**src/rtl/voice_pkg.sv**
```systemverilog
// Shared definitions for the voice-change frame sequencer: state encoding,
// stage indices and helpers that map a stage state to its start/done bit.
package voice_pkg;

  typedef enum logic [2:0] {
    S_IDLE  = 3'd0,
    S_PRE   = 3'd1,
    S_SHIFT = 3'd2,
    S_POST  = 3'd3,
    S_DONE  = 3'd4
  } state_t;

  localparam int STG_PRE     = 0;
  localparam int STG_SHIFT   = 1;
  localparam int STG_POST    = 2;
  localparam int NUM_STG     = 3;
  localparam int TIMEOUT_DEF = 1024;

  // One-hot start/done bit owned by a stage state; zero for non-stage states.
  function automatic logic [NUM_STG-1:0] stage_bit(input state_t s);
    logic [NUM_STG-1:0] b;
    b = '0;
    case (s)
      S_PRE:   b[STG_PRE]   = 1'b1;
      S_SHIFT: b[STG_SHIFT] = 1'b1;
      S_POST:  b[STG_POST]  = 1'b1;
      default: b = '0;
    endcase
    return b;
  endfunction

  function automatic state_t next_state(input state_t s);
    case (s)
      S_PRE:   return S_SHIFT;
      S_SHIFT: return S_POST;
      default: return S_DONE;
    endcase
  endfunction

endpackage

```
**src/rtl/dffre.sv**
```systemverilog
// Generic register with async active-high reset and load enable.
module dffre #(
  parameter int W = 1
) (
  input  logic         clk,
  input  logic         reset,
  input  logic         en,
  input  logic [W-1:0] d,
  output logic [W-1:0] q
);

  always_ff @(posedge clk or posedge reset) begin
    if (reset)   q <= '0;
    else if (en) q <= d;
  end

endmodule

```
**src/rtl/sat_counter.sv**
```systemverilog
// Saturating event counter; a clear in the same cycle as an increment wins.
module sat_counter #(
  parameter int W = 8
) (
  input  logic         clk,
  input  logic         reset,
  input  logic         inc,
  input  logic         clr,
  output logic [W-1:0] cnt
);

  always_ff @(posedge clk or posedge reset) begin
    if (reset)                  cnt <= '0;
    else if (clr)               cnt <= '0;
    else if (inc && cnt != '1) cnt <= cnt + 1'b1;
  end

endmodule

```
**src/rtl/voice_seq_ctrl.sv**
```systemverilog
// Per-frame sequencer: latches mode switches on the frame strobe, runs
// pre-filter / pitch-shift / post-filter in turn and updates bypass muxes.
module voice_seq_ctrl
  import voice_pkg::*;
#(
  parameter int TIMEOUT = TIMEOUT_DEF,
  parameter int CNT_W   = 8
) (
  input  logic             clk,
  input  logic             reset,
  input  logic             frame_strobe,
  input  logic             change_en,
  input  logic             rising_tone,
  input  logic             clr_stats,
  output logic [2:0]       stage_start,
  input  logic [2:0]       stage_done,
  output logic             pre_sel,
  output logic             out_sel,
  output logic             busy,
  output logic             frame_done,
  output logic             frame_err,
  output logic [CNT_W-1:0] overrun_cnt,
  output logic [CNT_W-1:0] timeout_cnt
);

  localparam int WC_W = $clog2(TIMEOUT + 1);

  // sw_* bit 0 = change_en, bit 1 = rising_tone
  logic [1:0] sw_meta, sw_sync;

  dffre #(.W(2)) u_sync0 (
    .clk(clk), .reset(reset), .en(1'b1),
    .d({rising_tone, change_en}), .q(sw_meta)
  );
  dffre #(.W(2)) u_sync1 (
    .clk(clk), .reset(reset), .en(1'b1),
    .d(sw_meta), .q(sw_sync)
  );

  state_t            state;
  logic              m_en, m_rt, err;
  logic [WC_W-1:0]   wcnt;
  logic              stage_hit, wait_exp, ovr_inc;

  // wcnt is zero only on the start cycle, so a done there is ignored.
  assign stage_hit = (|(stage_done & stage_bit(state))) && (wcnt != '0);
  assign wait_exp  = (stage_bit(state) != 3'b000) && !stage_hit &&
                     (wcnt == WC_W'(TIMEOUT - 1));
  assign ovr_inc   = frame_strobe && (state != S_IDLE);
  assign busy      = (state != S_IDLE);

  always_ff @(posedge clk or posedge reset) begin
    if (reset) begin
      state       <= S_IDLE;
      m_en        <= 1'b0;
      m_rt        <= 1'b0;
      err         <= 1'b0;
      wcnt        <= '0;
      stage_start <= '0;
      frame_done  <= 1'b0;
      frame_err   <= 1'b0;
      pre_sel     <= 1'b0;
      out_sel     <= 1'b0;
    end else begin
      stage_start <= '0;
      frame_done  <= 1'b0;
      frame_err   <= 1'b0;
      case (state)
        S_IDLE: begin
          if (frame_strobe) begin
            m_en <= sw_sync[0];
            m_rt <= sw_sync[1];
            err  <= 1'b0;
            wcnt <= '0;
            if (!sw_sync[0]) begin
              state      <= S_DONE;
              frame_done <= 1'b1;
            end else if (sw_sync[1]) begin
              state       <= S_PRE;
              stage_start <= stage_bit(S_PRE);
            end else begin
              state       <= S_SHIFT;
              stage_start <= stage_bit(S_SHIFT);
            end
          end
        end
        S_PRE, S_SHIFT, S_POST: begin
          if (stage_hit) begin
            state       <= next_state(state);
            stage_start <= stage_bit(next_state(state));
            frame_done  <= (state == S_POST);
            wcnt        <= '0;
          end else if (wait_exp) begin
            state      <= S_DONE;
            err        <= 1'b1;
            frame_done <= 1'b1;
            frame_err  <= 1'b1;
            wcnt       <= '0;
          end else begin
            wcnt <= wcnt + 1'b1;
          end
        end
        S_DONE: begin
          // Aborted frames fall back to raw passthrough.
          state   <= S_IDLE;
          pre_sel <= !err && m_rt;
          out_sel <= !err && m_en;
        end
        default: state <= S_IDLE;
      endcase
    end
  end

  sat_counter #(.W(CNT_W)) u_ovr_cnt (
    .clk(clk), .reset(reset), .inc(ovr_inc), .clr(clr_stats), .cnt(overrun_cnt)
  );
  sat_counter #(.W(CNT_W)) u_to_cnt (
    .clk(clk), .reset(reset), .inc(wait_exp), .clr(clr_stats), .cnt(timeout_cnt)
  );

endmodule

```
**config.mk**
```make
export PLATFORM = asap7
export DESIGN_NAME = voice_seq_ctrl
export DESIGN_NICKNAME = d
export VERILOG_FILES = /design/src/rtl/voice_pkg.sv /design/src/rtl/dffre.sv /design/src/rtl/sat_counter.sv /design/src/rtl/voice_seq_ctrl.sv
export SDC_FILE = /design/constraint.sdc
export NUM_CORES = 1
export LEC_CHECK = 0
export BUFFER_PORTS_ARGS = -buffer_cell BUFx4_ASAP7_75t_R
export CELL_PAD_IN_SITES_DETAIL_PLACEMENT = 1
export CELL_PAD_IN_SITES_GLOBAL_PLACEMENT = 1
export CORE_UTILIZATION = 51
export CORNER = TC
export CTS_BUF_LIST = BUFx4_ASAP7_75t_R BUFx8_ASAP7_75t_R
export CTS_CLUSTER_SIZE = 30
export DETAILED_ROUTE_END_ITERATION = 16
export PLACE_DENSITY = 0.88
export SKIP_CTS_REPAIR_TIMING = 1
export SLEW_MARGIN = 20
export SYNTH_ARGS = -nofsm -noshare
export SYNTH_HDL_FRONTEND = slang
export SYNTH_HIERARCHICAL = 1
export SYNTH_MINIMUM_KEEP_SIZE = 0
export SYNTH_SLANG_ARGS = --single-unit
```
**constraint.sdc**
```tcl
# times in ps, capacitances in fF
create_clock -name clk -period 560 [get_ports clk]
set_clock_uncertainty 15 [all_clocks]
set_input_delay 112 -clock clk [delete_from_list [all_inputs] [get_ports clk]]
set_output_delay 112 -clock clk [all_outputs]
set_load 1 [all_outputs]
```
==> out/metrics.cfg, run 1 <==
[status]
outcome=finished clean

[finish]
drive_gt1_share_pct=26.87
area_growth_syn_to_layout_pct=20.86
instances_no_fill=395
utilization_pct=63.03
nets=343
design_area_um2=41.90
insertedDiodeCount=0

[sta]
whs_ps=42.04
rsz0062_at_grt=false
setup_slack_ps=105.9
maxSlewViolCount=0
period_needed_ps=454.1
tightest_slew_ps=199.7
finalSetupViolations=0
hold_viol_final=0
fin_setup_tns_ps=0
fmax_mhz=2202
timing.final.crit_share_pct=81.10
max_slew_margin_pct=37.58

[yosys]
synth.cell_area_um2=34.67
ys_types=32
synthTopCellsByArea=DFFASRHQNx1 (48%), OA21x2 (6.5%), INVx1 (6.4%)
synth_area_leader_cell=DFFASRHQNx1
yosysWarnings=36
syn_avg_cell_area_um2=0.1354
seq_area_frac_synth_pct=48.11
synth_top_area_share_pct=48.11
syn_inst=256
synth-seq-cells=44

[critical_path]
worstSetupPathType=register to register
arrival_ps=491
worstPathRequired_ps=597
cp_cell_sequence=AND4x2 > AND5x1 > OA31x2 > AND5x1 > INVx1 > OR2x2 > OR5x1 > OA211x2
worst_setup_path_end_kind=register
slowest_delay_ps=91
worstPathMaxFanout=14
crit_slowest_cell=DFFASRHQNx1
startpoint_type=register
ff2ff_setup_slack_ps=106
cp_common_cell=AND5x1

[place]
gp_congestion=0.5405
dp_cells=387
port_buffers=32
place_area_um2=40.97
dp_hpwl_um=507.7
preCtsSetupSlack_ps=110.0

[detailed_routing]
drc=0
drt_iter0_markers=43
wl_per_cell_um=1.623
dr.pass1.iters=4
wl_um=641
routed_via_density=6.205
ant_nets=0
dr_total_vias=2451

[pwr]
vdd_ir_drop_max_mv=1.628
p_leak_nw=29.99
powerDensity_mw_per_mm2=6930
p_total_mw=0.2904

[floorplan]
initial_core_util_pct=52.15
die_x_um=10.25
die_area_um2=105.0
rows=30
die_h_um=10.25
ioPinCount=33
core_region_area_um2=66.48

[global_routing]
grt_usage_pct=8.060
grt_pass1_vias=2380
grt_start_max_net_pins=25
grt_pass1_wl_um=1084
grt-ovfl-total=0

[clocking]
cts_tree=done
clk_latency_ps=56
cts_buffers=5
h-tree-depth=2
cts-root-buf=BUFx4
clk_pin_slew_ps=24
cts.sinks=44
clk_path_buf_depth=2

[hold_path]
worstHoldPathType=register to register

[flow_run]
drv_cap=0

## cells in the final DEF, fill, tap and decap left out, types with 5 or more instances in the layout
cell type,n
AND3x1,13
AO21x1,9
BUFx4,37
DFFASRHQNx1,44
INVx1,51
INVx3,5
NAND2x1,17
NOR2x1,5
OA211x2,8
OA21x2,22
OAI21x1,11
OR3x1,12
OR4x1,12
TIEHIx1,52
## layout make-up
cell class	count	area, µm²
clock buffers	7	0.8602
fillers	519	24.58
multi-input cells	142	14.36
flip-flops and latches	44	16.68
repair buffers	32	3.266
tie cells	52	2.274
clock inverters	1	0.07290
well taps	60	1.750
inverters	57	2.639
## cell usage after synthesis
| cell type | number |
|---|---|
| INVx1 | 51 |
| DFFASRHQNx1 | 44 |
| OA21x2 | 22 |
| NAND2x1 | 17 |
| AND3x1 | 13 |
| OR3x1 | 12 |
| OR4x1 | 12 |
| OAI21x1 | 11 |
| AO21x1 | 9 |
| OA211x2 | 8 |
| BUFx2 | 5 |
| NOR2x1 | 5 |
| TIEHIx1 | 5 |
| AND2x2 | 4 |
| AND4x1 | 4 |
| AND5x1 | 4 |
| AOI21x1 | 4 |
| INVx3 | 4 |
| AO32x1 | 3 |
| OR2x2 | 3 |
| OR5x1 | 3 |
| BUFx6f | 2 |
| INVx2 | 2 |
| AND4x2 | 1 |
| AO21x2 | 1 |
| AO22x1 | 1 |
| AO22x2 | 1 |
| BUFx5 | 1 |
| OA31x2 | 1 |
| OR4x2 | 1 |
| OR5x2 | 1 |
| XOR2x2 | 1 |
## where the power goes
part	switching (mW)	internal (mW)	total, mW
registers	0.0188	0.0848	0.104
clock network	0.0291	0.0288	0.0579
logic	0.0668	0.0620	0.129
total	0.115	0.176	0.290
## flip-flops by register name (all words and copies together), names as in the netlist
name	flops
err	1
frame_done	1
frame_err	1
m_en	1
m_rt	1
out_sel	1
pre_sel	1
stage_start	3
state	3
u_ovr_cnt/cnt	8
u_sync0/q	2
u_sync1/q	2
u_to_cnt/cnt	8
wcnt	11
## path summary, 6_finish.rpt
kind                       cells after the start         endpoint    start
setup / recovery                               8  u_to_cnt/cnt[6]  wcnt[0]
hold / removal                                 1          out_sel  out_sel
setup reg to reg                               8  u_to_cnt/cnt[6]  wcnt[0]
hold reg to reg                                1          out_sel  out_sel
max in group asynchronous                      2          wcnt[0]    reset
min in group asynchronous                      2     u_sync0/q[0]    reset
## cells by family after synthesis
family	Yosys count	synth area share (%)
and+or+nand+nor	80	21.74
buffers and inverters	65	9.840
AOI/OAI and AO/OA	61	19.22
DFF	44	48.11
other	5	0.6308
xor gates and xnor gates	1	0.4626
## critical path, delay by kind of cell (launching register included)
family	cells	cell delay, ps
AO/OA/AOI/OAI	2	89
buffers and inverters	1	14
AND/OR/NAND/NOR	5	238
flip-flops	1	91
## metal layers
layer  up-vias  track usage (%)  routed length, µm
M1         964                -                  -
M2        1355            17.16                234
M3         115            17.50                333
M4          17            2.444                 55
M5           0            1.918                 17
M6           0                0                  0
M7           -                0                  0
No activity file was read; power rests on OpenSTA's default activity.
==> run 2: changes to the inputs <==
CORE_UTILIZATION = 48   (was 51)
PLACE_DENSITY = 0.83   (was 0.88)
clock period = 420 ps   (was 560 ps; I/O delays follow)
==> run 2 against run 1 <==
Global-route usage down 0.82 points. Clock-buffer cell count down 1. Sequential power up 26%. Register-to-register slack worse by 97 ps. Clock power up 16%. Routed wire length down 3.3%. Worst setup slack worse by 97 ps. Largest cell class unchanged.
==> out/metrics.cfg, run 2 (same netlist as run 1, synthesis figures left out) <==
[status]
outcome=finished clean

[finish]
largest_reg_flops=11  ; unchanged
largest-register=wcnt
insertedDiodeCount=0  ; unchanged
nets=351  ; +2.3%
design_area_um2=42.47  ; +1.4%
fillers=549  ; +5.8%
largestRegisters=wcnt x11, u_ovr_cnt/cnt x8, u_to_cnt/cnt x8
register_area_um2=16.68  ; unchanged
final_common_cell=TIEHIx1
instances_no_fill=405  ; +2.5%
area_growth_syn_to_layout_pct=22.50
multiInputGateArea_um2=14.36  ; unchanged
drive_gt1_share_pct=28.57  ; +1.7 points
final_cell_mix=TIEHIx1 (52), INVx1 (51), DFFASRHQNx1 (44)

[clocking]
clk_path_buf_depth=2  ; unchanged
cts_tree=done
h-tree-depth=2  ; unchanged
cts.sinks=44  ; unchanged
clk_pin_slew_ps=25  ; about the same
cts-root-buf=BUFx4
clk_latency_ps=57  ; about the same
cts_buffers=5  ; unchanged

[critical_path]
worstPathMaxFanout=7  ; -7
cp_common_cell=INVx1
worstSetupPathType=register to register
cp_cell_sequence=OR5x2 > OR3x1 > INVx1 > AND5x1 > INVx1 > OR2x2 > OR5x1 > OA211x2
slowest_delay_ps=75  ; -16 ps
startpoint_type=register
crit_slowest_cell=DFFASRHQNx1
arrival_ps=448  ; -43 ps
worstPathRequired_ps=458  ; -139 ps
worst_setup_path_end_kind=register

[detailed_routing]
drc=0  ; unchanged
wl_per_cell_um=1.531  ; -5.7%
wl_um=620  ; -3.3%
drt_iter0_markers=43  ; unchanged
dr.pass1.iters=4  ; unchanged
dr_total_vias=2470  ; +0.78%
routed_via_density=6.099  ; -1.7%
ant_nets=0  ; unchanged

[floorplan]
die_area_um2=110.2  ; +5.0%
die_h_um=10.50  ; +2.5%
core_region_area_um2=70.51  ; +6.1%
ioPinCount=33  ; unchanged
die_x_um=10.50  ; +2.5%
initial_core_util_pct=49.17  ; -3.0 points
rows=31  ; +3.3%

[pwr]
vdd_ir_drop_max_mv=2.394  ; +47%
powerDensity_mw_per_mm2=9220  ; +33%
p_leak_nw=30.76  ; +2.6%

[place]
place_area_um2=41.73  ; +1.9%
dp_hpwl_um=496.7  ; -2.2%
dp_cells=397  ; +2.6%
port_buffers=32  ; unchanged
gp_congestion=0.5331  ; -1.4%

[sta]
timing.final.crit_share_pct=97.79  ; +17 points
finalSetupViolations=0  ; unchanged
rsz0062_at_grt=false
tightest_slew_ps=200.5  ; +0.7580 ps
maxSlewViolCount=0  ; unchanged
fin_setup_tns_ps=0  ; unchanged
hold_viol_final=0  ; unchanged
whs_ps=20.01  ; -22.03 ps
period_needed_ps=410.7  ; -43.41 ps
max_slew_margin_pct=37.34  ; -0.24 points
fmax_mhz=2435  ; +11%

[global_routing]
grt_usage_pct=7.239  ; -0.82 points
grt-ovfl-total=0  ; unchanged
grt_start_max_net_pins=25  ; unchanged
grt_pass1_wl_um=1060  ; -2.2%
grt_pass1_vias=2415  ; +1.5%

[hold_path]
worstHoldPathType=input pin to async pin

[flow_run]
drv_cap=0  ; unchanged

[run 2: cell count changes in the layout (fill, tap and decap cells not counted)]
| cell | previous run | this run |
|---|---|---|
| BUFx3 | 0 | 8 |
| BUFx4 | 37 | 38 |
| BUFx8 | 2 | 0 |
| INVx2 | 2 | 3 |
[run 2: worst paths after layout]
path	cells after the start	startpoint	to	slack [ps]
worst min register to register	1	pre_sel	pre_sel	42
worst max-delay path	8	wcnt[3]	u_to_cnt/cnt[6]	9
max in group asynchronous	2	reset	state[0]	282
worst min-delay path	2	reset	u_sync0/q[0]	20
worst max register to register	8	wcnt[3]	u_to_cnt/cnt[6]	9
min in group clk	2	clr_stats	u_ovr_cnt/cnt[7]	26
[run 2: layout make-up]
class | count | area share [%]
sequential | 44 | 39.27
inverter | 57 | 6.214
tap | 62 | 4.257
clock buffer | 6 | 1.442
multi-input combinational | 142 | 33.81
clock inverter | 2 | 0.3090
tie | 52 | 5.355
timing repair buffer | 40 | 9.337
[run 2: power by group]
| part | internal, mW | switching [mW] | total [mW] |
|---|---|---|---|
| clock | 0.0274 | 0.0397 | 0.0671 |
| sequential | 0.113 | 0.0175 | 0.131 |
| combinational | 0.0941 | 0.0998 | 0.194 |
[run 2: metrics by stage]
stage / utilization (%) / setup WS, ps / power, mW
finish: 60.24 / 9.273 / 0.3916
global route: 60.24 / 0.3064 / 0.4087
floorplan: - / 22.24 / 0.2923
CTS: 60.24 / 9.765 / 0.3945
global placement: 59.18 / 17.59 / 0.3250
detailed placement: 59.18 / 12.87 / 0.3284
[run 2: critical path: cells and delay by family, from the launching register on]
kind,cells,cell delay (ps)
AO/OA/AOI/OAI,1,36
buffers and inverters,2,32
flip-flops,1,75
AND/OR/NAND/NOR,5,246
[run 2: layer usage]
layer  up-vias  wire [µm]  global-route usage, %
M7           -          0                      0
M6           0          0                      0
M5           0         10                  1.644
M4          16         46                  2.241
M3         105        308                  14.87
M2        1369        255                  16.49
M1         980          -                      -
==> run 3: changes to the inputs <==
CORE_UTILIZATION = 45   (was 48)
PLACE_DENSITY = 0.79   (was 0.83)
==> run 3 against run 2 <==
Final area grew 0.34%. Routed wire length is 4.2% higher. Die area is 5.4% higher. First-iteration DRC count grew 53%. Sequential share of layout area shrank 0.13 points. Critical path depth unchanged. Via count up 0.73%. Combinational power barely moved. Critical endpoint unchanged. Largest cell class unchanged. Largest power group unchanged. Worst setup slack gained 4.6 ps.
==> out/metrics.cfg, run 3 (same netlist as run 1, synthesis figures left out) <==
[pwr]
combPwrFrac_pct=49.5  ; about the same
seqPwrFrac_pct=33.2  ; about the same
p_leak_nw=30.97  ; +0.67%
internal_power_mw=0.2348  ; +0.11%
vdd_ir_drop_max_mv=2.614  ; +9.2%
pwr-share-clk_pct=17.4  ; +0.3 points
switchingPower_mw=0.1584  ; +0.90%
powerDensity_mw_per_mm2=9227  ; about the same
sw_frac_of_total_pct=40.29  ; +0.19 points

[clocking]
clk_pin_slew_ps=26  ; about the same
h-tree-depth=2  ; unchanged
cts_buffers=5  ; unchanged
clk_path_buf_depth=2  ; unchanged
cts_tree=done
cts-root-buf=BUFx4
clk_latency_ps=58  ; about the same
cts.sinks=44  ; unchanged

[detailed_routing]
dr_total_vias=2488  ; +0.73%
routed_via_density=6.098  ; about the same
ant_nets=0  ; unchanged
drc=0  ; unchanged
drt_iter0_markers=66  ; +53%
wl_um=646  ; +4.2%
wl_per_cell_um=1.583  ; +3.4%
dr.pass1.iters=4  ; unchanged

[finish]
design_area_um2=42.62  ; +0.34%
largest-register=wcnt
final_cell_mix=TIEHIx1 (52), INVx1 (51), DFFASRHQNx1 (44)
final_common_cell=TIEHIx1
nets=352  ; +0.28%
largest_reg_flops=11  ; unchanged
utilization_pct=56.39  ; -3.9 points
insertedDiodeCount=0  ; unchanged
drive_gt1_share_pct=28.78  ; +0.21 points
area_growth_syn_to_layout_pct=22.92
fillers=565  ; +2.9%
largestRegisters=wcnt x11, u_ovr_cnt/cnt x8, u_to_cnt/cnt x8

[global_routing]
grt_pass1_wl_um=1082  ; +2.1%
grt-ovfl-total=0  ; unchanged
grt_start_max_net_pins=25  ; unchanged
grt_pass1_vias=2433  ; +0.75%
grt_usage_pct=7.186  ; -0.053 points

[sta]
max_slew_margin_pct=35.97  ; -1.4 points
whs_ps=19.05  ; -0.9558 ps
hold_viol_final=0  ; unchanged
setup_slack_ps=13.91  ; +4.641 ps
period_needed_ps=406.1  ; -4.641 ps
rsz0062_at_grt=false
maxSlewViolCount=0  ; unchanged
tightest_slew_ps=204.9  ; +4.413 ps
finalSetupViolations=0  ; unchanged
timing.final.crit_share_pct=96.69  ; -1.1 points
fmax_mhz=2463  ; +1.1%
fin_setup_tns_ps=0  ; unchanged

[place]
gp_congestion=0.5125  ; -3.9%
preCtsSetupSlack_ps=13.73  ; +0.8608 ps
dp_hpwl_um=503  ; +1.3%
place_area_um2=41.79  ; +0.14%
port_buffers=32  ; unchanged

[critical_path]
worstSetupPathType=register to register
worst_setup_path_end_kind=register
reg2reg_from=wcnt[5]
worstPathMaxFanout=7  ; unchanged
startpoint_type=register
ff2ff_setup_slack_ps=14  ; +5 ps
r2r_end=u_to_cnt/cnt[6]
worstPathRequired_ps=458  ; about the same
rr_worst_depth=8  ; unchanged
arrival_ps=444  ; -4 ps

[floorplan]
die_area_um2=116.1  ; +5.4%
ioPinCount=33  ; unchanged
die_x_um=10.78  ; +2.7%
core_region_area_um2=75.58  ; +7.2%
die_h_um=10.78  ; +2.7%
rows=32  ; +3.2%
initial_core_util_pct=45.87  ; -3.3 points

[status]
outcome=finished clean

[flow_run]
drv_cap=0  ; unchanged

[hold_path]
worstHoldPathType=input pin to async pin

==> run 3: power by group through the flow <==
| stage | sequential (mW) | clock, mW | combinational [mW] |
|---|---|---|---|
| detailed placement | 0.133 | 0 | 0.195 |
| floorplan | 0.127 | 0 | 0.165 |
| global route | 0.132 | 0.0721 | 0.204 |
| finish | 0.130 | 0.0683 | 0.194 |
| CTS | 0.130 | 0.0697 | 0.195 |
| global placement | 0.133 | 0 | 0.194 |
==> run 3: stage by stage <==
stage               power, mW  instances
global placement       0.3272        399
detailed placement     0.3277        399
floorplan              0.2923        303
global route           0.4084        408
finish                 0.3932        408
CTS                    0.3954        407
==> run 3: worst max path at each step <==
stage	start	end	slack, ps
detailed placement	wcnt[3]	u_to_cnt/cnt[6]	14
finish	wcnt[5]	u_to_cnt/cnt[6]	14
global placement	wcnt[3]	u_to_cnt/cnt[6]	17
floorplan	wcnt[0]	u_to_cnt/cnt[6]	22
CTS	wcnt[3]	u_to_cnt/cnt[6]	7
global route	wcnt[4]	u_to_cnt/cnt[6]	4
==> run 3: cell type report <==
| cell class | count | area (µm²) | area share, % |
|---|---|---|---|
| clock buffers | 6 | 0.6124 | 1.437 |
| clock inverters | 2 | 0.1312 | 0.3079 |
| inverters | 57 | 2.639 | 6.192 |
| multi-input cells | 142 | 14.36 | 33.70 |
| flip-flops and latches | 44 | 16.68 | 39.14 |
| well taps | 64 | 1.866 | 4.379 |
| tie cells | 52 | 2.274 | 5.337 |
| repair buffers | 41 | 4.053 | 9.511 |
==> run 3: per-layer routing <==
layer / GRT usage (%) / vias to the layer above / wire [µm] / part of all wire [%]
M1: - / 982 / - / -
M2: 15.67 / 1402 / 256 / 40
M3: 15.19 / 89 / 325 / 50
M4: 2.175 / 15 / 46 / 7.1
M5: 1.963 / 0 / 18 / 2.8
M6: 0 / 0 / 0 / 0
M7: 0 / - / 0 / 0
==> run 3: critical path, stage by stage, from the launching register on <==
cell and delay [ps]:
DFFASRHQNx1 74, AND4x1 37, AND5x1 48, OA31x2 35, AND5x1 61, INVx1 15
OR2x2 31, OR5x1 47, OA211x2 37
